Note: the PDK is modified. The flow below ran on ASAP7 with modified .lib files, in which the cells' delays, pin capacitances and power were randomly rescaled. The results are therefore not those of the original ASAP7. The other PDK files (.lef, .gds, wire RC) are unchanged.

`src/rtl/ef_smsdac_mse_tree.sv`:
```
// ef_smsdac_mse_tree: tree mismatch-shaping encoder, BITS-bit code to 2^BITS
// unit elements whose popcount equals the code.
// Optional EF_SMSDAC_MSE_SUMCHK_EN adds a sticky popcount checker (o_sum_err).
module ef_smsdac_mse_tree #(
  parameter int unsigned BITS = 4,
  parameter int unsigned PIPE = 0,
  parameter logic [15:0] SEED = 16'hACE1
) (
  input  logic                 i_clk,
  input  logic                 i_rst,
  input  logic                 i_valid,
  input  logic [BITS-1:0]      i_x,
  input  logic                 i_en,
  output logic                 o_valid,
  output logic [(1<<BITS)-1:0] o_el
`ifdef EF_SMSDAC_MSE_SUMCHK_EN
  ,
  output logic                 o_sum_err
`endif
);

  localparam int unsigned NEL      = 1 << BITS;
  localparam logic [15:0] SEED_EFF = (SEED == 16'h0000) ? 16'hACE1 : SEED;

  logic [15:0] lfsr;

  always_ff @(posedge i_clk) begin
    if (i_rst) begin
      lfsr <= SEED_EFF;
    end else begin
      lfsr <= {lfsr[14:0], lfsr[15] ^ lfsr[13] ^ lfsr[12] ^ lfsr[10]};
    end
  end

  for (genvar l = 0; l < BITS; l++) begin : g_layer
    localparam int unsigned NN = 1 << l;
    localparam int unsigned CW = BITS + 1 - l;
    localparam int unsigned OW = BITS - l;

    logic [NN*CW-1:0]   cin;
    logic               vin;
    logic [NN-1:0]      rj;
    logic [NN-1:0]      q1;
    logic [NN-1:0]      q0;
    logic [NN-1:0]      sgn;
    logic [NN-1:0]      odd;
    logic [2*NN*OW-1:0] cout;
    logic [2*NN*OW-1:0] nxt_d;
    logic               nxt_v;
`ifdef EF_SMSDAC_MSE_SUMCHK_EN
    logic [BITS-1:0]    xin;
    logic [BITS-1:0]    nxt_x;
`endif

    if (l == 0) begin : g_src
      assign cin = {1'b0, i_x};
      assign vin = i_valid;
`ifdef EF_SMSDAC_MSE_SUMCHK_EN
      assign xin = i_x;
`endif
    end else begin : g_src
      assign cin = g_layer[l-1].nxt_d;
      assign vin = g_layer[l-1].nxt_v;
`ifdef EF_SMSDAC_MSE_SUMCHK_EN
      assign xin = g_layer[l-1].nxt_x;
`endif
    end

    // children of node n land at 2n (lo, lower elements) and 2n+1 (hi)
    for (genvar n = 0; n < NN; n++) begin : g_node
      logic [OW-1:0] half;
      assign rj[n]   = lfsr[(NN - 1 + n) % 16];
      assign odd[n]  = cin[n*CW];
      assign sgn[n]  = i_en ? q0[n] : rj[n];
      assign half    = cin[n*CW+1 +: OW];
      assign cout[(2*n)*OW +: OW]   = half + OW'(odd[n] & ~sgn[n]);
      assign cout[(2*n+1)*OW +: OW] = half + OW'(odd[n] & sgn[n]);
    end

    always_ff @(posedge i_clk) begin
      if (i_rst) begin
        q1 <= '0;
        q0 <= '0;
      end else if (vin && i_en) begin
        for (int unsigned n = 0; n < NN; n++) begin
          if (odd[n]) begin
            q1[n] <= ~q1[n];
            q0[n] <= q1[n] ? rj[n] : ~q0[n];
          end
        end
      end
    end

    // with PIPE=0 only the last layer registers, forming the output register
    if (PIPE != 0 || l == BITS - 1) begin : g_reg
      always_ff @(posedge i_clk) begin
        if (i_rst) begin
          nxt_v <= 1'b0;
          nxt_d <= '0;
`ifdef EF_SMSDAC_MSE_SUMCHK_EN
          nxt_x <= '0;
`endif
        end else begin
          nxt_v <= vin;
          if (vin) begin
            nxt_d <= cout;
`ifdef EF_SMSDAC_MSE_SUMCHK_EN
            nxt_x <= xin;
`endif
          end
        end
      end
    end else begin : g_comb
      assign nxt_v = vin;
      assign nxt_d = cout;
`ifdef EF_SMSDAC_MSE_SUMCHK_EN
      assign nxt_x = xin;
`endif
    end
  end

  assign o_el    = g_layer[BITS-1].nxt_d;
  assign o_valid = g_layer[BITS-1].nxt_v;

`ifdef EF_SMSDAC_MSE_SUMCHK_EN
  localparam int unsigned PW = BITS + 1;

  logic [PW-1:0] el_pop;

  always_comb begin
    el_pop = '0;
    for (int unsigned e = 0; e < NEL; e++) begin
      el_pop = el_pop + PW'(o_el[e]);
    end
  end

  always_ff @(posedge i_clk) begin
    if (i_rst) begin
      o_sum_err <= 1'b0;
    end else if (o_valid && (el_pop != {1'b0, g_layer[BITS-1].nxt_x})) begin
      o_sum_err <= 1'b1;
    end
  end
`endif

endmodule

```
`config.mk`:
```
export PLATFORM = asap7
export DESIGN_NAME = ef_smsdac_mse_tree
export DESIGN_NICKNAME = d
export VERILOG_FILES = /design/src/rtl/ef_smsdac_mse_tree.sv
export SDC_FILE = /design/constraint.sdc
export NUM_CORES = 1
export LEC_CHECK = 0
export BUFFER_PORTS_ARGS = -buffer_cell BUFx4_ASAP7_75t_R
export CORE_MARGIN = 2
export CORE_UTILIZATION = 25
export CORNER = WC
export DETAILED_ROUTE_END_ITERATION = 16
export PLACE_DENSITY = 0.45
export RECOVER_POWER = 100
export SLEW_MARGIN = 20
export SYNTH_ARGS = -nofsm -noshare
export SYNTH_HDL_FRONTEND = slang
export SYNTH_SLANG_ARGS = --single-unit
export WC_NLDM_LIB_FILES = /design/modified/asap7sc7p5t_AO_RVT_SS_nldm_211120.lib /design/modified/asap7sc7p5t_INVBUF_RVT_SS_nldm_220122.lib /design/modified/asap7sc7p5t_OA_RVT_SS_nldm_211120.lib /design/modified/asap7sc7p5t_SIMPLE_RVT_SS_nldm_211120.lib /design/modified/asap7sc7p5t_SEQ_RVT_SS_nldm_220123.lib
```
`constraint.sdc`:
```
# times in ps, capacitances in fF
create_clock -name i_clk -period 570 [get_ports i_clk]
set_clock_uncertainty 15 [all_clocks]
set_input_delay 57 -clock i_clk [delete_from_list [all_inputs] [get_ports i_clk]]
set_output_delay 57 -clock i_clk [all_outputs]
set_load 1 [all_outputs]
```
`asap7_excerpts/config.mk`:
```
# From asap7/config.mk (excerpt)
# A value set with ?= is a default, which the design's own settings replace.
export DONT_USE_CELLS          = *x1p*_ASAP7* *xp*_ASAP7*
export DONT_USE_CELLS          += SDF* ICG*
export IO_PLACER_H             ?= M4
export IO_PLACER_V             ?= M5
export PLACE_DENSITY ?= 0.60
export MIN_ROUTING_LAYER       ?= M2
export MIN_CLK_ROUTING_LAYER   ?= M4
export MAX_ROUTING_LAYER       ?= M7
```
`asap7_excerpts/tech.lef`:
```
# From asap7/lef/asap7_tech_1x_201209.lef (excerpt)
LAYER M1
  TYPE ROUTING ;
  DIRECTION VERTICAL ;
  PITCH 0.036 ;
  WIDTH 0.018 ;
END M1
LAYER M2
  TYPE ROUTING ;
  DIRECTION HORIZONTAL ;
  WIDTH 0.018 ;
  PITCH 0.045 0.036 ;
END M2
LAYER M3
  TYPE ROUTING ;
  DIRECTION VERTICAL ;
  PITCH 0.036 ;
  WIDTH 0.018 ;
END M3
LAYER M4
  TYPE ROUTING ;
  DIRECTION HORIZONTAL ;
  PITCH 0.048 ;
  WIDTH 0.024 ;
END M4
LAYER M5
  TYPE ROUTING ;
  DIRECTION VERTICAL ;
  PITCH 0.048 ;
  WIDTH 0.024 ;
END M5
LAYER M6
  TYPE ROUTING ;
  DIRECTION HORIZONTAL ;
  PITCH 0.064 ;
  WIDTH 0.032 ;
END M6
LAYER M7
  TYPE ROUTING ;
  DIRECTION VERTICAL ;
  PITCH 0.064 ;
  WIDTH 0.032 ;
  TYPE ROUTING ;
  DIRECTION VERTICAL ;
END M7
# From asap7/lef/asap7sc7p5t_28_R_1x_220121a.lef (excerpt)
SITE asap7sc7p5t
  CLASS CORE ;
  SIZE 0.054 BY 0.270 ;
END asap7sc7p5t
```
`asap7_excerpts/setRC.tcl`:
```
# From asap7/setRC.tcl (excerpt)
# kohm/um and fF/um, for estimates until the routed wires are extracted.
set_layer_rc -layer M2 -resistance 4.62311E-02 -capacitance 1.84542E-01
set_layer_rc -layer M3 -resistance 3.63251E-02 -capacitance 1.53955E-01
set_layer_rc -layer M4 -resistance 2.03083E-02 -capacitance 1.89434E-01
set_layer_rc -layer M5 -resistance 1.93005E-02 -capacitance 1.71593E-01
set_layer_rc -layer M6 -resistance 1.18619E-02 -capacitance 1.76146E-01
set_layer_rc -layer M7 -resistance 1.25311E-02 -capacitance 1.47030E-01
set_wire_rc -signal -resistance 3.23151E-02 -capacitance 1.73323E-01
set_wire_rc -clock -resistance 5.13971E-02 -capacitance 1.44549E-01
```
`asap7_excerpts/modified/cells.lib`:
```
/* modified .lib (not the original values) */
/* Excerpt of the modified library that the flow read. Cells: for some kinds of gate, the type with
   the most instances after synthesis (run 1). It also covers part of the worst setup path after
   layout (run 1). Delay tables are given for some arcs of that path, cut to the rows and columns
   near its slews and loads. Of an arc's conditions, only those that set its delay on the path are
   kept. The other tables are samples, cut to their first index points. All files have the units and
   conditions of the first. Everything else is left out. */
/* /design/modified/asap7sc7p5t_AO_RVT_SS_nldm_211120.lib (modified) */
library (asap7sc7p5t_AO_RVT_SS_nldm_211120) {
  delay_model : table_lookup;
  capacitive_load_unit (1,ff);
  leakage_power_unit : "1pW";
  time_unit : "1ps";
  voltage_unit : "1V";
  input_threshold_pct_fall : 50;
  input_threshold_pct_rise : 50;
  nom_voltage : 0.63;
  output_threshold_pct_fall : 50;
  output_threshold_pct_rise : 50;
  slew_lower_threshold_pct_fall : 10;
  slew_lower_threshold_pct_rise : 10;
  slew_upper_threshold_pct_fall : 90;
  slew_upper_threshold_pct_rise : 90;
  lu_table_template (delay_template_7x7_x1) {
    variable_1 : input_net_transition;
    variable_2 : total_output_net_capacitance;
  }
  cell (AO21x1_ASAP7_75t_R) {
    area : 0.08748;
    pin (Y) {
      direction : output;
      function : "(A1 * A2) + (B)";
      max_capacitance : 46.08;
      timing () {
        related_pin : "B";
        timing_sense : positive_unate;
        timing_type : combinational;
        when : "(!A1 * A2)";
        cell_fall (delay_template_7x7_x1) {
          index_1 ("5, 10");
          index_2 ("1.44, 2.88, 5.76");
          values ( \
            "20.8385, 25.4401, 33.8428", \
            "21.5633, 26.1648, 34.5704" \
          );
        }
      }
    }
    pin (A1) {
      direction : input;
      capacitance : 0.45791;
      rise_capacitance : 0.45791;
      fall_capacitance : 0.451283;
    }
    pin (A2) {
      direction : input;
      capacitance : 0.470144;
      rise_capacitance : 0.469932;
      fall_capacitance : 0.470144;
    }
    pin (B) {
      direction : input;
      capacitance : 0.470935;
      rise_capacitance : 0.467553;
      fall_capacitance : 0.470935;
    }
  }
  cell (AOI21x1_ASAP7_75t_R) {
    area : 0.11664;
    leakage_power () {
      value : 5191.17;
    }
    pin (Y) {
      direction : output;
      function : "(!A1 * !B) + (!A2 * !B)";
      max_capacitance : 23.04;
    }
    pin (A1) {
      direction : input;
      capacitance : 0.916211;
      rise_capacitance : 0.908521;
      fall_capacitance : 0.916211;
    }
    pin (A2) {
      direction : input;
      capacitance : 0.787963;
      rise_capacitance : 0.787963;
      fall_capacitance : 0.785962;
    }
    pin (B) {
      direction : input;
      capacitance : 0.949051;
      rise_capacitance : 0.949051;
      fall_capacitance : 0.947174;
    }
  }
}
/* /design/modified/asap7sc7p5t_INVBUF_RVT_SS_nldm_220122.lib (modified) */
library (asap7sc7p5t_INVBUF_RVT_SS_nldm_211120) {
  lu_table_template (delay_template_7x7_x1) {
    variable_1 : input_net_transition;
    variable_2 : total_output_net_capacitance;
  }
  cell (BUFx2_ASAP7_75t_R) {
    area : 0.0729;
    leakage_power () {
      value : 3375.76;
    }
    pin (Y) {
      direction : output;
      function : "A";
      max_capacitance : 92.16;
      timing () {
        related_pin : "A";
        timing_sense : positive_unate;
        timing_type : combinational;
        cell_rise (delay_template_7x7_x1) {
          index_1 ("5, 10, 20");
          index_2 ("1.44, 2.88, 5.76");
          values ( \
            "15.8646, 19.3081, 25.5875", \
            "17.0977, 20.5566, 26.7714", \
            "19.433, 22.8608, 29.1459" \
          );
        }
      }
    }
    pin (A) {
      direction : input;
      capacitance : 0.64832;
      rise_capacitance : 0.64832;
      fall_capacitance : 0.64816;
    }
  }
  cell (INVx1_ASAP7_75t_R) {
    area : 0.04374;
    leakage_power () {
      value : 1011.24;
    }
    pin (Y) {
      direction : output;
      function : "!A";
      max_capacitance : 46.08;
      timing () {
        related_pin : "A";
        timing_sense : negative_unate;
        timing_type : combinational;
        cell_fall (delay_template_7x7_x1) {
          index_1 ("10, 20, 40");
          index_2 ("1.44, 2.88, 5.76");
          values ( \
            "11.0495, 16.8193, 28.2155", \
            "14.1558, 19.8921, 31.3398", \
            "19.2975, 26.1778, 37.6155" \
          );
        }
      }
    }
    pin (A) {
      direction : input;
      capacitance : 0.561403;
      rise_capacitance : 0.561403;
      fall_capacitance : 0.560769;
    }
  }
}
/* /design/modified/asap7sc7p5t_OA_RVT_SS_nldm_211120.lib (modified) */
library (asap7sc7p5t_OA_RVT_SS_nldm_211120) {
  lu_table_template (delay_template_7x7_x1) {
    variable_1 : input_net_transition;
    variable_2 : total_output_net_capacitance;
  }
  power_lut_template (power_template_7x7_x1) {
    variable_1 : input_transition_time;
    variable_2 : total_output_net_capacitance;
  }
  cell (OA211x2_ASAP7_75t_R) {
    area : 0.11664;
    leakage_power () {
      value : 6554.58;
    }
    pin (Y) {
      direction : output;
      function : "(A1 * B * C) + (A2 * B * C)";
      max_capacitance : 92.16;
      internal_power () {
        related_pin : "C";
        when : "(!A1 * A2 * B)";
        rise_power (power_template_7x7_x1) {
          index_1 ("5, 10, 20");
          index_2 ("1.44, 2.88");
          values ( \
            "0.0879644, 0.0902696", \
            "0.0875509, 0.0898628", \
            "0.0868225, 0.089318" \
          );
        }
      }
    }
    pin (A1) {
      direction : input;
      capacitance : 0.475144;
      rise_capacitance : 0.472557;
      fall_capacitance : 0.475144;
    }
    pin (A2) {
      direction : input;
      capacitance : 0.505473;
      rise_capacitance : 0.505473;
      fall_capacitance : 0.505001;
    }
    pin (B) {
      direction : input;
      capacitance : 0.383189;
      rise_capacitance : 0.383189;
      fall_capacitance : 0.377932;
    }
    pin (C) {
      direction : input;
      capacitance : 0.393914;
      rise_capacitance : 0.393914;
      fall_capacitance : 0.386682;
    }
  }
  cell (OA31x2_ASAP7_75t_R) {
    area : 0.2187;
    pin (Y) {
      direction : output;
      function : "(A1 * B1) + (A2 * B1) + (A3 * B1)";
      max_capacitance : 92.16;
      timing () {
        related_pin : "A2";
        timing_sense : positive_unate;
        timing_type : combinational;
        cell_rise (delay_template_7x7_x1) {
          index_1 ("10, 20, 40");
          index_2 ("1.44, 2.88");
          values ( \
            "35.2468, 40.896", \
            "38.0663, 43.7257", \
            "44.3667, 50.0102" \
          );
        }
      }
    }
    pin (A1) {
      direction : input;
      capacitance : 0.862208;
      rise_capacitance : 0.851759;
      fall_capacitance : 0.862208;
    }
    pin (A2) {
      direction : input;
      capacitance : 0.866679;
      rise_capacitance : 0.858652;
      fall_capacitance : 0.866679;
    }
    pin (A3) {
      direction : input;
      capacitance : 1.05429;
      rise_capacitance : 1.05429;
      fall_capacitance : 1.051;
    }
    pin (B1) {
      direction : input;
      capacitance : 0.489466;
      rise_capacitance : 0.489466;
      fall_capacitance : 0.48348;
    }
  }
}
/* /design/modified/asap7sc7p5t_SIMPLE_RVT_SS_nldm_211120.lib (modified) */
library (asap7sc7p5t_SIMPLE_RVT_SS_nldm_211120) {
  lu_table_template (delay_template_7x7_x1) {
    variable_1 : input_net_transition;
    variable_2 : total_output_net_capacitance;
  }
  power_lut_template (power_template_7x7_x1) {
    variable_1 : input_transition_time;
    variable_2 : total_output_net_capacitance;
  }
  cell (AND2x2_ASAP7_75t_R) {
    area : 0.08748;
    leakage_power () {
      value : 5104.12;
    }
    pin (Y) {
      direction : output;
      function : "(A * B)";
      max_capacitance : 92.16;
      timing () {
        related_pin : "A";
        timing_sense : positive_unate;
        timing_type : combinational;
        cell_fall (delay_template_7x7_x1) {
          index_1 ("20, 40, 80");
          index_2 ("1.44, 2.88");
          values ( \
            "18.1498, 20.6207", \
            "22.0019, 24.4635", \
            "28.3089, 30.8926" \
          );
        }
      }
      internal_power () {
        related_pin : "B";
        rise_power (power_template_7x7_x1) {
          index_1 ("5, 10, 20");
          index_2 ("1.44, 2.88");
          values ( \
            "0.158287, 0.165184", \
            "0.156351, 0.162791", \
            "0.152303, 0.158267" \
          );
        }
      }
    }
    pin (A) {
      direction : input;
      capacitance : 0.420646;
      rise_capacitance : 0.420646;
      fall_capacitance : 0.410925;
    }
    pin (B) {
      direction : input;
      capacitance : 0.460965;
      rise_capacitance : 0.460495;
      fall_capacitance : 0.460965;
    }
  }
  cell (FAx1_ASAP7_75t_R) {
    area : 0.20412;
    pin (CON) {
      direction : output;
      function : "(!A * !B) + (!A * !CI) + (!B * !CI)";
      max_capacitance : 46.08;
    }
    pin (SN) {
      direction : output;
      function : "(A * B * !CI) + (A * !B * CI) + (!A * B * CI) + (!A * !B * !CI)";
      max_capacitance : 46.08;
      timing () {
        related_pin : "CI";
        timing_sense : positive_unate;
        timing_type : combinational;
        when : "(!A * B)";
        cell_fall (delay_template_7x7_x1) {
          index_1 ("20, 40, 80");
          index_2 ("0.72, 1.44, 2.88");
          values ( \
            "56.6931, 77.5215, 118.634", \
            "61.9374, 82.6356, 124.037", \
            "72.3839, 94.1579, 136.181" \
          );
        }
      }
    }
    pin (A) {
      direction : input;
      capacitance : 2.0177;
      rise_capacitance : 2.0177;
      fall_capacitance : 2.01374;
    }
    pin (B) {
      direction : input;
      capacitance : 2.20772;
      rise_capacitance : 2.2065;
      fall_capacitance : 2.20772;
    }
    pin (CI) {
      direction : input;
      capacitance : 1.67532;
      rise_capacitance : 1.6698;
      fall_capacitance : 1.67532;
    }
  }
  cell (MAJx2_ASAP7_75t_R) {
    area : 0.13122;
    leakage_power () {
      value : 6861.16;
    }
    pin (Y) {
      direction : output;
      function : "(A * B) + (A * C) + (B * C)";
      max_capacitance : 92.16;
    }
    pin (A) {
      direction : input;
      capacitance : 0.667056;
      rise_capacitance : 0.666713;
      fall_capacitance : 0.667056;
    }
    pin (B) {
      direction : input;
      capacitance : 1.25548;
      rise_capacitance : 1.2454;
      fall_capacitance : 1.25548;
    }
    pin (C) {
      direction : input;
      capacitance : 1.05915;
      rise_capacitance : 1.05915;
      fall_capacitance : 1.0571;
    }
  }
  cell (NAND2x1_ASAP7_75t_R) {
    area : 0.08748;
    leakage_power () {
      value : 1672.64;
    }
    pin (Y) {
      direction : output;
      function : "(!A) + (!B)";
      max_capacitance : 46.08;
      timing () {
        related_pin : "B";
        timing_sense : negative_unate;
        timing_type : combinational;
        cell_rise (delay_template_7x7_x1) {
          index_1 ("10, 20, 40");
          index_2 ("1.44, 2.88");
          values ( \
            "11.5371, 17.3014", \
            "13.615, 19.4388", \
            "17.9265, 23.9257" \
          );
        }
      }
    }
    pin (A) {
      direction : input;
      capacitance : 1.22087;
      rise_capacitance : 1.22087;
      fall_capacitance : 1.17799;
    }
    pin (B) {
      direction : input;
      capacitance : 1.22027;
      rise_capacitance : 1.22014;
      fall_capacitance : 1.22027;
    }
  }
  cell (NOR2x1_ASAP7_75t_R) {
    area : 0.08748;
    leakage_power () {
      value : 2989.09;
    }
    pin (Y) {
      direction : output;
      function : "(!A * !B)";
      max_capacitance : 46.08;
      timing () {
        related_pin : "A";
        timing_sense : negative_unate;
        timing_type : combinational;
        cell_rise (delay_template_7x7_x1) {
          index_1 ("5, 10");
          index_2 ("0.72, 1.44, 2.88");
          values ( \
            "6.8329, 9.11145, 13.6188", \
            "7.63263, 9.92809, 14.454" \
          );
        }
      }
    }
    pin (A) {
      direction : input;
      capacitance : 1.25987;
      rise_capacitance : 1.22354;
      fall_capacitance : 1.25987;
    }
    pin (B) {
      direction : input;
      capacitance : 1.28058;
      rise_capacitance : 1.28058;
      fall_capacitance : 1.27827;
    }
  }
  cell (OR3x1_ASAP7_75t_R) {
    area : 0.08748;
    leakage_power () {
      value : 2703.91;
    }
    pin (Y) {
      direction : output;
      function : "(A) + (B) + (C)";
      max_capacitance : 46.08;
      timing () {
        related_pin : "A";
        timing_sense : positive_unate;
        timing_type : combinational;
        cell_rise (delay_template_7x7_x1) {
          index_1 ("5, 10");
          index_2 ("0.72, 1.44");
          values ( \
            "10.2029, 12.7877", \
            "11.1279, 13.7254" \
          );
        }
      }
    }
    pin (A) {
      direction : input;
      capacitance : 0.626064;
      rise_capacitance : 0.626064;
      fall_capacitance : 0.62522;
    }
    pin (B) {
      direction : input;
      capacitance : 0.582429;
      rise_capacitance : 0.574912;
      fall_capacitance : 0.582429;
    }
    pin (C) {
      direction : input;
      capacitance : 0.583023;
      rise_capacitance : 0.572839;
      fall_capacitance : 0.583023;
    }
  }
  cell (XNOR2x2_ASAP7_75t_R) {
    area : 0.16038;
    leakage_power () {
      value : 8626.29;
    }
    pin (Y) {
      direction : output;
      function : "(A * B) + (!A * !B)";
      max_capacitance : 92.16;
      timing () {
        related_pin : "A";
        timing_sense : positive_unate;
        timing_type : combinational;
        when : "B";
        cell_rise (delay_template_7x7_x1) {
          index_1 ("5, 10, 20");
          index_2 ("1.44, 2.88, 5.76");
          values ( \
            "18.3688, 21.7587, 27.616", \
            "19.1311, 22.5222, 28.3801", \
            "20.6335, 24.0185, 29.8781" \
          );
        }
      }
    }
    pin (A) {
      direction : input;
      capacitance : 0.830016;
      rise_capacitance : 0.829267;
      fall_capacitance : 0.830016;
    }
    pin (B) {
      direction : input;
      capacitance : 0.790088;
      rise_capacitance : 0.790088;
      fall_capacitance : 0.711756;
    }
  }
}
/* /design/modified/asap7sc7p5t_SEQ_RVT_SS_nldm_220123.lib (modified) */
library (asap7sc7p5t_SEQ_RVT_SS_nldm_220123) {
  lu_table_template (delay_template_7x7) {
    variable_1 : input_net_transition;
    variable_2 : total_output_net_capacitance;
  }
  power_lut_template (passive_power_template_7x1) {
    variable_1 : input_transition_time;
  }
  cell (DFFHQNx1_ASAP7_75t_R) {
    area : 0.2916;
    leakage_power () {
      value : 6044.62;
    }
    pin (QN) {
      direction : output;
      function : "IQN";
      max_capacitance : 46.08;
      timing () {
        related_pin : "CLK";
        timing_sense : non_unate;
        timing_type : rising_edge;
        cell_fall (delay_template_7x7) {
          index_1 ("20, 40");
          index_2 ("1.44, 2.88");
          values ( \
            "75.2378, 87.142", \
            "81.4509, 93.3578" \
          );
        }
      }
    }
    pin (CLK) {
      direction : input;
      capacitance : 0.540432;
      rise_capacitance : 0.540346;
      fall_capacitance : 0.540432;
      internal_power () {
        when : "(!D * !QN)";
        fall_power (passive_power_template_7x1) {
          index_1 ("5, 10");
          values ( \
            "0.28432, 0.282995" \
          );
        }
      }
    }
    pin (D) {
      direction : input;
      capacitance : 0.634918;
      rise_capacitance : 0.634918;
      fall_capacitance : 0.627575;
    }
    ff (IQN,IQNN) {
      clocked_on : "CLK";
      next_state : "!D";
    }
  }
}
```
# results with the modified .lib
Word level (Yosys, flattened, before mapping)

Index checks and enable logic that the tools add are counted.
W data, S select, Z words.

Register bits: 63
Word-level logic and storage cells: 187
Bits of input ports: 8
Output and inout bits: 17

Bitwise gates (word level): 78
Reduce and logical (&&, ||, !) cells: 16
Add/sub/neg operators: 30
Muxes and demuxes: 30

Operator list:

| cell                | number |
|---|---|
| $not A1 Y1          | 38 |
| $mux W1             | 30 |
| $reduce_and A2 Y1   | 15 |
| $and A1 B1 Y1       | 23 |
| $add A1 B1 Y1       | 16 |
| $add A2 B1 Y2       | 4 |
| $add A2 B2 Y2       | 4 |
| $and A1 B2 Y2       | 4 |
| $not A1 Y2          | 4 |
| $add A3 B1 Y3       | 2 |
| $add A3 B3 Y3       | 2 |
| $and A1 B3 Y3       | 2 |
| $not A1 Y3          | 2 |
| $add A3 B1 Y4       | 1 |
| $add A3 B4 Y4       | 1 |
| $and A1 B4 Y4       | 1 |
| $not A1 Y4          | 1 |
| $xor A1 B1 Y1       | 3 |
| $logic_and A1 B1 Y1 | 1 |

Longest topological paths before layout

Gate-level depths: netlist (run 1).

Word-level depth: 10
Gate-level depth with buffers: 15
Gate-level depth less buffers: 12

Worst setup path before layout (run 1)

OpenSTA, ideal clock, no wires.

Kind: register -> register
Start point: register g_layer[0].q0
End point: register g_layer[3].q0[2]
Arrival time: 603.9 ps
Setup slack: -58.4 ps
Setup time: 9.5 ps
Path buffers: 2
Period minus slack after synthesis: 628.4 ps
Cell stages (with the launch flop): 15
Data required time: 545.5 ps
Cells stage by stage: DFFHQNx1 > AND2x4 > AO21x1 > BUFx6f > AND2x2 > XNOR2x2 > AND3x1 > FAx1 > NOR2x1 > AO21x1 > OAI21x1 > OA211x2 > BUFx6f > OR4x1 > OA211x2

Cells in the longest elaborated chain, start to end: 9

RTL lines:

| element                                | line | text |
|---|---|---|
| start, declared                        | 44   | `logic [NN-1:0] q0;` |
| start signal, assigned by index        | 88   | `q0[n] <= q1[n] ? rj[n] : ~q0[n];` |
| $mux W1 (*)                            | 74   | `assign sgn[n] = i_en ? q0[n] : rj[n];` |
| $not A1 Y4 (*)                         | 76   | `assign cout[(2*n)*OW +: OW] = half + OW'(odd[n] & ~sgn[n]);` |
| $and A1 B4 Y4 (*)                      | 76   |  |
| $add A3 B4 Y4 (*)                      | 76   |  |
| $and A1 B1 Y1                          | 77   | `assign cout[(2*n+1)*OW +: OW] = half + OW'(odd[n] & sgn[n]);` |
| $add A3 B1 Y3 (*)                      | 77   |  |
| $and A1 B2 Y2                          | 76   |  |
| $add A2 B2 Y2 (*)                      | 76   |  |
| $reduce_and A2 Y1 (no source line) (*) | n/a  |  |
| end signal, assigned by index          | 88   |  |
| end, declared                          | 44   |  |

Every way passes the cells marked *; elsewhere a longest branch is shown, timed or not.
A chain may end at the register's enable or synchronous reset.

Worst setup path after layout (run 1)

Start point: register g_layer[1].q0[0]
End point: register g_layer[3].q0[1]

Cells in the longest elaborated chain, start to end: 7

RTL lines:

| element                                | line |
|---|---|
| start, declared                        | 44 |
| start signal, assigned by index        | 88 |
| $mux W1 (*)                            | 74 |
| $not A1 Y3 (*)                         | 76 |
| $and A1 B3 Y3 (*)                      | 76 |
| $add A3 B3 Y3 (*)                      | 76 |
| $and A1 B1 Y1                          | 77 |
| $add A2 B1 Y2 (*)                      | 77 |
| $reduce_and A2 Y1 (no source line) (*) | n/a |

Marked as above.

Use of the excerpt's cells after synthesis (run 1)

Instances and area:

| cell type        | number | area of all instances (sq um) |
|---|---|---|
| DFFHQNx1         | 63     | 18.371 |
| INVx1            | 58     | 2.537 |
| AND2x2           | 33     | 2.887 |
| NAND2x1          | 30     | 2.624 |
| BUFx2            | 24     | 1.750 |
| OA211x2          | 23     | 2.683 |
| AOI21x1          | 21     | 2.449 |
| AO21x1           | 20     | 1.750 |
| OR3x1            | 19     | 1.662 |
| NOR2x1           | 16     | 1.400 |
| XNOR2x2          | 12     | 1.925 |
| OA31x2           | 11     | 2.406 |
| MAJx2            | 6      | 0.787 |
| FAx1             | 4      | 0.816 |
| other types (21) | 116    | 14.697 |
| total            | 456    | 58.743 |

Slew, load and delay along the final worst setup path (run 1)

Extracted parasitics: loads include the wires, and delays are computed at the effective capacitance, not at the whole load.

Kind: register -> register
Launch clock arrival: 62.1 ps

Arcs:

| cell type | timing arc | edges        | input wire delay (ps) | input slew (ps) | load (fF) | arc delay (ps) |
|---|---|---|---|---|---|---|
| DFFHQNx1  | CLK to QN  | rise to fall | 0.0                   | 26.9            | 1.75      | 79.9 |
| AND2x2    | A to Y     | fall to fall | 0.1                   | 39.8            | 1.59      | 22.2 |
| AO21x1    | B to Y     | fall to fall | 0.1                   | 8.6             | 1.61      | 21.8 |
| OA211x2   | C to Y     | fall to fall | 0.2                   | 14.2            | 2.23      | 56.1 |
| NAND2x1   | B to Y     | fall to rise | 0.1                   | 25.9            | 2.14      | 17.7 |
| INVx1     | A to Y     | rise to fall | 0.2                   | 25.6            | 2.38      | 19.5 |
| FAx1      | CI to SN   | fall to fall | 0.1                   | 24.5            | 2.82      | 117.4 |
| INVx1     | A to Y     | fall to rise | 0.3                   | 128.9           | 3.49      | 54.0 |
| AND3x1    | A to Y     | rise to rise | 0.2                   | 68.2            | 2.69      | 32.9 |
| OA31x2    | A2 to Y    | rise to rise | 0.3                   | 25.4            | 0.87      | 37.5 |
| OA31x2    | A1 to Y    | rise to rise | 0.0                   | 19.2            | 0.73      | 37.0 |

Arrival time: 559.9 ps
Data required time: 598.0 ps
Setup slack: 38.1 ps

# results with the modified .lib
==> flow_summary.yaml, run 1 <==
worst_hold_path:
  min_path_type: "primary input to flop"
  holdPathStages: 2
grt:
  grt_max_degree: 42
  grt_pass1_wl_um: 1910
  grt_overflow: 0
  grt_pass1_vias: 3786
  grt_usage_pct: 4.06
route:
  m2_length_um: 531
  routed-wl-m4_um: 80
  vias: 4019
  via_per_inst: 6.81
  wire_per_inst_um: 2.07
  wl_um: 1220
  drc_errors: 0
  drtIter0Drc: 82
  routed-wl-m3_um: 588
  ant_nets: 0
  dr.pass1.iters: 4
critical_path:
  rr_worst_depth: 10
  crit_type: "flop to flop"
  cpPeakStageDelay_ps: 117
  cp_cell_sequence: "AND2x2 > AO21x1 > OA211x2 > NAND2x1 > INVx1 > FAx1 > INVx1 > AND3x1 > OA31x2 > OA31x2"
  crit_path_start_kind: "flop"
  path_buf_inv: 2
  end_kind: "flop"
  path_max_fanout: 5
  critPathTopFamily: "compound AO/OA/AOI/OAI gates"
  crit_slowest_cell: "FAx1"
  critPathArrivalTime_ps: 560
  required_ps: 598
  crit_cells: 10
cts:
  clk_pin_slew_ps: 27
  cts.sinks: 63
  clk_path_buf_depth: 2
  cts-resized-gates: 0
  clock_latency_ps: 63
  numCtsBuffers: 9
  cts_setup_buffers: 0
  htreeDepth: 3
  clockRootBuffer: "BUFx4"
  ctsHoldBuffers: 0
  cts_tree: "built"
synth:
  synth_comb_area_leader: "compound AO/OA/AOI/OAI gates"
  synth_xor_area_share_pct: 4.37
  synth_seq_area_share_pct: 31.3
  ys_types: 35
  ys_async_sr_fraction_pct: 0
  synth_largest_area_cell: "DFFHQNx1"
  syn_area_um2: 58.7
  syn_inst: 456
  synthTopCellsByArea: "DFFHQNx1, AND2x2, OA211x2"
  synthFlopType: "DFFHQNx1"
  synthesis.nets: 468
  synthAdderAreaFrac_pct: 2.73
  synth-compound-area-share_pct: 28.6
  synth_seq_cells: 63
  synth_simple_gate_area_share_pct: 24.6
  synth-warning-count: 1
  yosys.area.top_type_share_pct: 31.3
  syn_avg_cell_area_um2: 0.129
finish:
  final_core_util_pct: 28.4
  layout-drive-gt1-share_pct: 34.9
  regArea_um2: 18.4
  syn_to_final_growth_pct: 11.1
  multiInputGateArea_um2: 35.5
  antennaDiodeCount: 0
  nets: 485
  final.fill_count: 1021
floorplanning:
  die_y_um: 19.3
  fp-row-count: 56
  die_w_um: 19.3
  die-area_um2: 374
  start_util_pct: 25.5
  io_pins: 25
  core_um2: 230
pwr:
  peakVddDrop_uv: 1070
  power_density_nw_per_um2: 3760
  p_leak_nw: 1550
timing:
  grt_setup_unrepaired: "no"
  fmax_ghz: 1.88
  timing.slew.headroom_pct: -28.1
  finalMaxSlewViolations: 42
  tightest_slew_ps: 410
  setup_viol: 0
  post-route-period-util_pct: 93.3
  post-route-min-period_ps: 532
  hold_violations: 0
  final.setup.tns_ps: 0
placement:
  dp_hpwl_um: 885
  place_congestion: 0.552
  io_buffers: 24
run:
  maxCapViolations: 0
run_status:
  violations: "max-slew violations"
  status: "complete, but fails checks"
-- logic make-up after synthesis --
| group | count (synthesis) |
|---|---|
| buffers and inverters | 87 |
| AOI/OAI and AO/OA | 126 |
| xor gates and xnor gates | 16 |
| DFF | 63 |
| and+or+nand+nor | 154 |
| adders and majority gates | 10 |
-- state kept, by name, summed over array words and instances, names as in the netlist --
| register | count |
|---|---|
| o_valid | 1 |
| g_layer.q1 | 15 |
| g_layer.q0 | 15 |
| lfsr | 16 |
| o_el | 16 |
-- worst paths after layout --
check | startpoint | endpoint | slack, ps
max | g_layer[1].q0[0]$_SDFFE_PP0P_ | g_layer[3].q0[1]$_SDFFE_PP0P_ | 38
min | i_valid | o_valid$_SDFF_PP0_ | 14
max reg2reg | g_layer[1].q0[0]$_SDFFE_PP0P_ | g_layer[3].q0[1]$_SDFFE_PP0P_ | 38
min reg2reg | lfsr[8]$_SDFF_PP0_ | lfsr[9]$_SDFF_PP0_ | 49
-- metrics by stage --
| stage | hold slack (ps) | setup slack [ps] | std cells | total power, W | cell area (um^2) |
|---|---|---|---|---|---|
| after floorplan | 48.6 | -49.1 | 456 | 0.000155 | 58.9 |
| after global placement | 51.3 | 34.5 | 574 | 0.000166 | 63.0 |
| after detailed placement | 52.9 | 33.0 | 574 | 0.000167 | 63.0 |
| after CTS | 11.5 | 40.7 | 590 | 0.000248 | 65.5 |
| after global routing | 11.0 | 22.7 | 590 | 0.000256 | 65.3 |
| final | 13.7 | 38.1 | 590 | 0.000245 | 65.3 |
-- routing by layer --
| metal | track usage [%] | part of all wire (%) |
|---|---|---|
| M2 | 9.14 | 43 |
| M3 | 7.81 | 48 |
| M4 | 1.80 | 6.5 |
| M5 | 1.07 | 2.0 |
| M6 | 0 | 0 |
| M7 | 0 | 0 |
-- cell usage after synthesis, types with 11 or more instances --
master and count:
AND4x1 13, XNOR2x2 12, BUFx2 24, NAND2x1 30, DFFHQNx1 63, OR3x1 19
OA21x2 17, OA31x2 11, AND2x2 33, AO21x1 20, OA211x2 23, AND3x1 17
NOR2x1 16, INVx1 58, AOI21x1 21
-- placed cells by master, fill, tap and decap left out, types with 13 or more instances in the layout --
| cell | n |
|---|---|
| NOR2x1 | 16 |
| INVx1 | 58 |
| OA211x2 | 23 |
| DFFHQNx1 | 63 |
| OA21x2 | 17 |
| OR3x1 | 19 |
| NAND2x1 | 30 |
| AOI21x1 | 21 |
| BUFx4 | 31 |
| AND4x1 | 13 |
| AND3x1 | 17 |
| AND2x2 | 32 |
| AO21x1 | 20 |
-- worst register-to-register path: stages, from the launching register on --
cell and delay [ps]:
DFFHQNx1 80, AND2x2 22, AO21x1 22, OA211x2 56, NAND2x1 18, INVx1 20
FAx1 118, INVx1 54, AND3x1 33, OA31x2 38, OA31x2 37
-- report_power, final --
group | switching (W) | total (W) | internal [W]
sequential | 0.00000749 | 0.0000805 | 0.0000727
clock | 0.0000536 | 0.0000813 | 0.0000277
combinational | 0.0000460 | 0.0000836 | 0.0000364
-- layout make-up --
class,instances,area share [%]
inverter,59,4.00
multi-input combinational,306,54.4
tap,112,5.00
clock inverter,5,1.52
sequential,63,28.1
clock buffer,11,2.21
timing repair buffer,34,4.78
Note: power is estimated with default switching activity, not from simulation.
==> run 2, diff against run 1 <==
- CORE_UTILIZATION: 25 -> 30
- PLACE_DENSITY: 0.45 -> 0.51
# results with the modified .lib
==> run 2 against run 1 <==
The run now ends clean. Worst setup slack got worse by 6.0 ps. Count of clock-buffer cells in the layout stayed put. Worst hold slack gained 2.3 ps. Global-route usage increased by 0.58 points. Die area shrank 13%. Sequential power is essentially flat. Utilization is 5.2 points higher. Final cell count fell by 2.0%. Fmax decreased by 1.1%. Clock power shrank 7.4%.
==> flow_summary.yaml, run 2 (synthesis gave the netlist of run 1 again) <==
run_status:
  status: "completed"
route:
  wire_per_inst_um: 2.09
  ant_nets: 0
  routed-wl-m3_um: 552
  routed-wl-m4_um: 90
  drc_errors: 0
  via_per_inst: 6.95
  wl_um: 1210
  drtIter0Drc: 78
  vias: 4018
  m2_length_um: 542
  dr.pass1.iters: 2
floorplanning:
  fp-row-count: 51
  die_y_um: 18.0
  die-area_um2: 324
  io_pins: 25
  start_util_pct: 30.6
  die_w_um: 18.0
  core_um2: 192
cts:
  clockRootBuffer: "BUFx4"
  cts-resized-gates: 0
  cts_tree: "built"
  ctsHoldBuffers: 0
  clk_path_buf_depth: 2
  cts_setup_buffers: 0
  cts.sinks: 63
  htreeDepth: 3
  numCtsBuffers: 9
  clock_latency_ps: 62
  clk_pin_slew_ps: 25
timing:
  fmax_ghz: 1.86
  setup_viol: 0
  post-route-min-period_ps: 538
  post-route-period-util_pct: 94.4
  setup_ws_ps: 32.1
  grt_setup_unrepaired: "no"
  tightest_slew_ps: 218
  timing.slew.headroom_pct: 31.9
  finalMaxSlewViolations: 0
  hold_violations: 0
pwr:
  clockPowerShare_pct: 31.5
  power_w: 0.000239
  swShare_pct: 42.8
  p_leak_nw: 1550
  power_frac_comb_pct: 34.8
  power_frac_seq_pct: 33.7
  peakVddDrop_uv: 908
  p_sw_w: 0.000102
  p_int_w: 0.000135
  power_density_nw_per_um2: 3720
grt:
  grt_pass1_wl_um: 1920
  grt_overflow: 0
  grt_pass1_vias: 3742
  grt_usage_pct: 4.64
  grt_max_degree: 42
finish:
  layout_common_cells: "DFFHQNx1, INVx1, AND2x2, BUFx4, NAND2x1"
  stdcell_count: 578
  syn_to_final_growth_pct: 9.61
  antennaDiodeCount: 0
  mostFrequentLayoutCell: "DFFHQNx1"
  layout-drive-gt1-share_pct: 34.7
  nets: 483
critical_path:
  cpPeakStageDelay_ps: 121
  crit_path_start_kind: "flop"
  critPathArrivalTime_ps: 566
  crit_slowest_cell: "FAx1"
  end_kind: "flop"
  crit_type: "flop to flop"
  cp_cell_sequence: "NAND2x1 > OA211x2 > AOI21x1 > NAND2x1 > INVx1 > FAx1 > INVx1 > AND3x1 > OA31x2 > OA31x2"
  path_max_fanout: 5
  required_ps: 598
worst_hold_path:
  min_path_type: "primary input to flop"
placement:
  pre_cts_ws_ps: 8.85
  place_congestion: 0.557
  dp_hpwl_um: 877
  dp_cells: 562
  io_buffers: 24
run:
  maxCapViolations: 0
-- run 2: cell types whose count changed in the layout (fill, tap and decap cells not counted) --
cell          delta
BUFx2            -3
CKINVDCx6p67     -1
CKINVDCx8        -1
BUFx4            +1
INVx2            +1
INVx6            +1
-- run 2: final timing paths --
kind | end | depth (start not counted) | slack (ps) | startpoint
worst max-delay path | g_layer[3].q0[1]$_SDFFE_PP0P_ | 10 | 32 | g_layer[0].q0$_SDFFE_PP0P_
worst min-delay path | o_valid$_SDFF_PP0_ | 2 | 16 | i_valid
worst max register to register | g_layer[3].q0[1]$_SDFFE_PP0P_ | 10 | 32 | g_layer[0].q0$_SDFFE_PP0P_
worst min register to register | lfsr[9]$_SDFF_PP0_ | 1 | 50 | lfsr[8]$_SDFF_PP0_
-- run 2: routing by layer --
layer | global-route usage (%) | share of wire, %
M5 | 0.993 | 1.7
M7 | 0 | 0
M3 | 8.53 | 46
M4 | 1.66 | 7.5
M2 | 11.4 | 45
M6 | 0 | 0
-- run 2: power groups by stage --
| stage | logic (W) | clock network, W | registers (W) |
|---|---|---|---|
| final | 0.0000833 | 0.0000753 | 0.0000806 |
| after floorplan | 0.0000726 | 0 | 0.0000819 |
| after global placement | 0.0000830 | 0 | 0.0000827 |
| after detailed placement | 0.0000838 | 0 | 0.0000826 |
| after global routing | 0.0000883 | 0.0000812 | 0.0000812 |
| after CTS | 0.0000841 | 0.0000769 | 0.0000806 |
-- run 2: stage by stage --
stage	setup TNS [ps]	utilization, %	hold WS, ps	instance area [um^2]
CTS	0	33.6	12.9	64.5
detailed placement	0	32.6	53.0	62.6
global placement	0	32.6	52.7	62.6
floorplan	-156	-	48.6	58.9
global route	0	33.6	12.1	64.4
finish	0	33.6	16.0	64.4
-- run 2: cell type report --
cell class | instances | area [um^2]
clock inverters | 5 | 0.481
clock buffers | 11 | 1.44
inverters | 59 | 2.62
repair buffers | 32 | 3.00
flip-flops and latches | 63 | 18.4
well taps | 102 | 2.97
multi-input cells | 306 | 35.5
fillers | 886 | 127
-- run 2: critical path: cells and delay by family, from the launching register on --
| family | cells | cell delay, ps |
|---|---|---|
| AO/OA/AOI/OAI | 4 | 146 |
| adder cells (fa/ha/maj) | 1 | 121 |
| buffers and inverters | 2 | 84 |
| flip-flops | 1 | 91 |
| AND/OR/NAND/NOR | 3 | 62 |
==> run 3, diff against run 2 <==
- GPL_ROUTABILITY_DRIVEN: not set -> 0
- clock period: 570 -> 446 ps (I/O delays scaled with it)
# results with the modified .lib
==> run 3 against run 2 <==
The flow now finishes with violations (negative setup slack). Count of clock-buffer cells in the layout is 2 lower. Clock power is 4.2% lower. Global-route usage hardly changed. Critical path depth is 4 higher. Worst hold slack worse by 11 ps. Utilization is 1.9 points higher.
==> flow_summary.yaml, run 3 (synthesis gave the netlist of run 1 again) <==
finish:
  final_core_util_pct: 35.5
  nets: 535
  syn_to_final_growth_pct: 15.9
  mostFrequentLayoutCell: "DFFHQNx1"
  layout_common_cells: "DFFHQNx1, INVx1, BUFx2"
  layout-drive-gt1-share_pct: 42.4
  antennaDiodeCount: 0
grt:
  use_m3_pct: 8.70
  grt_pass1_vias: 3934
  grt_busiest_layer: "M2"
  grt_max_degree: 28
  grt_usage_pct: 4.67
  grt_pass1_wl_um: 1930
  m2_usage_pct: 11.2
  use_m4_pct: 1.35
  grt_overflow: 0
cts:
  cts.sinks: 63
  htreeDepth: 3
  clock_latency_ps: 60
  clk_path_buf_depth: 2
  cts_tree: "built"
  numCtsBuffers: 9
  clk_pin_slew_ps: 23
  ctsHoldBuffers: 0
  clockRootBuffer: "BUFx4"
route:
  ant_nets: 0
  vias: 4244
  wire_per_inst_um: 1.96
  dr.pass1.iters: 4
  drtIter0Drc: 113
  wl_um: 1230
  via_per_inst: 6.76
  drc_errors: 0
timing:
  post-route-period-util_pct: 106
  tightest_slew_ps: 177
  post-route-min-period_ps: 473
  timing.slew.headroom_pct: 44.5
  fmax_ghz: 2.11
  setup_viol: 26
  hold_violations: 0
  finalMaxSlewViolations: 0
  grt_setup_unrepaired: "yes"
  setup_ws_ps: -27.1
pwr:
  p_int_w: 0.000167
  p_sw_w: 0.000125
  peakVddDrop_uv: 1020
  swShare_pct: 42.6
  power_frac_comb_pct: 40.5
  power_frac_seq_pct: 35.0
  p_leak_nw: 1660
  power_w: 0.000294
  clockPowerShare_pct: 24.5
  power_density_nw_per_um2: 4320
floorplanning:
  die_y_um: 18.0
  start_util_pct: 30.6
  die-area_um2: 324
  die_w_um: 18.0
  io_pins: 25
  core_um2: 192
  fp-row-count: 51
worst_hold_path:
  holdPathStages: 2
  hold_path.startpoint: "i_valid"
  min_path_type: "primary input to flop"
  hold_end: "o_valid$_SDFF_PP0_"
placement:
  dp_hpwl_um: 892
  io_buffers: 24
critical_path:
  rr_worst_depth: 14
  crit_type: "flop to flop"
  r2r_setup_slack_ps: -27
  cpPeakStageDelay_ps: 78
  required_ps: 473
  critPathArrivalTime_ps: 500
  end_kind: "flop"
  crit_top_cell: "BUFx3"
  path_max_fanout: 4
  reg2reg_from: "g_layer[0].q0$_SDFFE_PP0P_"
  cp_cell_sequence: "BUFx3 > NAND2x1 > OA211x2 > XNOR2x2 > INVx2 > AND3x1 > FAx1 > BUFx3 > INVx3 > AND2x2 > OA21x2 > AO211x2 > AND4x1 > OA31x2"
  crit_path_start_kind: "flop"
  crit_slowest_cell: "DFFHQNx1"
  reg2reg_to: "g_layer[3].q0[6]$_SDFFE_PP0P_"
run_status:
  violations: "negative setup slack"
  status: "complete, but fails checks"
run:
  maxCapViolations: 0
## run 3: cell count changes in the layout (fill, tap and decap cells not counted), sizes merged
| cell | before | now |
|---|---|---|
| BUF | 43 | 93 |
## run 3: metal layers
metal | wire length [um] | up-vias
M6 | 0 | 0
M5 | 32 | 0
M4 | 74 | 28
M2 | 554 | 2344
M7 | 0 | -
M3 | 569 | 155
M1 | - | 1717
## run 3: through the flow
| step | instances | TNS (ps) | hold WS [ps] | area (um^2) | worst slack (ps) |
|---|---|---|---|---|---|
| finish | 628 | -410 | 5.00 | 68.1 | -27.1 |
| global route | 628 | -710 | 1.05 | 68.1 | -40.4 |
| CTS | 624 | -301 | 2.44 | 67.7 | -25.5 |
| detailed placement | 602 | -369 | 50.6 | 65.8 | -26.9 |
| global placement | 602 | -287 | 52.9 | 65.8 | -25.5 |
| floorplan | 456 | -2097 | 47.2 | 59.1 | -173 |
## run 3: power by group through the flow
| stage | Clock, W | Combinational [W] | Sequential, W |
|---|---|---|---|
| after floorplan | 0 | 0.0000933 | 0.000105 |
| after global placement | 0 | 0.000114 | 0.000105 |
| after detailed placement | 0 | 0.000115 | 0.000105 |
| after CTS | 0.0000747 | 0.000118 | 0.000103 |
| after global routing | 0.0000786 | 0.000125 | 0.000104 |
| final | 0.0000721 | 0.000119 | 0.000103 |
## run 3: repair_timing
| action | CTS | global route |
|---|---|---|
| endpoints found under the hold margin | 0 | 0 |
| pin swaps | 21 | 9 |
| resized for setup | 7 | 5 |
| endpoints found under the setup margin | 24 | 29 |
| setup buffers | 8 | 4 |
| gates cloned | 0 | 0 |
## run 3: worst max path at each step
stage | from | endpoint | slack, ps | cells past startpoint
global route | g_layer[0].q0$_SDFFE_PP0P_ | g_layer[3].q0[6]$_SDFFE_PP0P_ | -40 | 14
CTS | g_layer[0].q0$_SDFFE_PP0P_ | g_layer[3].q0[6]$_SDFFE_PP0P_ | -26 | 14
floorplan | g_layer[0].q0$_SDFFE_PP0P_ | g_layer[3].q0[2]$_SDFFE_PP0P_ | -173 | 14
finish | g_layer[0].q0$_SDFFE_PP0P_ | g_layer[3].q0[6]$_SDFFE_PP0P_ | -27 | 14
global placement | g_layer[0].q0$_SDFFE_PP0P_ | g_layer[3].q0[2]$_SDFFE_PP0P_ | -26 | 13
detailed placement | g_layer[0].q0$_SDFFE_PP0P_ | g_layer[3].q0[6]$_SDFFE_PP0P_ | -27 | 13
## run 3: area by class of cell
cell class / count / area, um^2
clock buffers: 9 / 0.919
clock inverters: 5 / 0.277
fillers: 965 / 124
inverters: 59 / 2.73
multi-input cells: 306 / 35.7
flip-flops and latches: 63 / 18.4
well taps: 102 / 2.97
repair buffers: 84 / 7.10
## run 3: critical path, delay by kind of cell (launching register included)
family                   cells  cell delay, ps
buffers and inverters        4              69
XOR/XNOR                     1              33
flip-flops                   1              78
AND/OR/NAND/NOR              4              72
AO/OA/AOI/OAI                4             125
adder cells (fa/ha/maj)      1              61
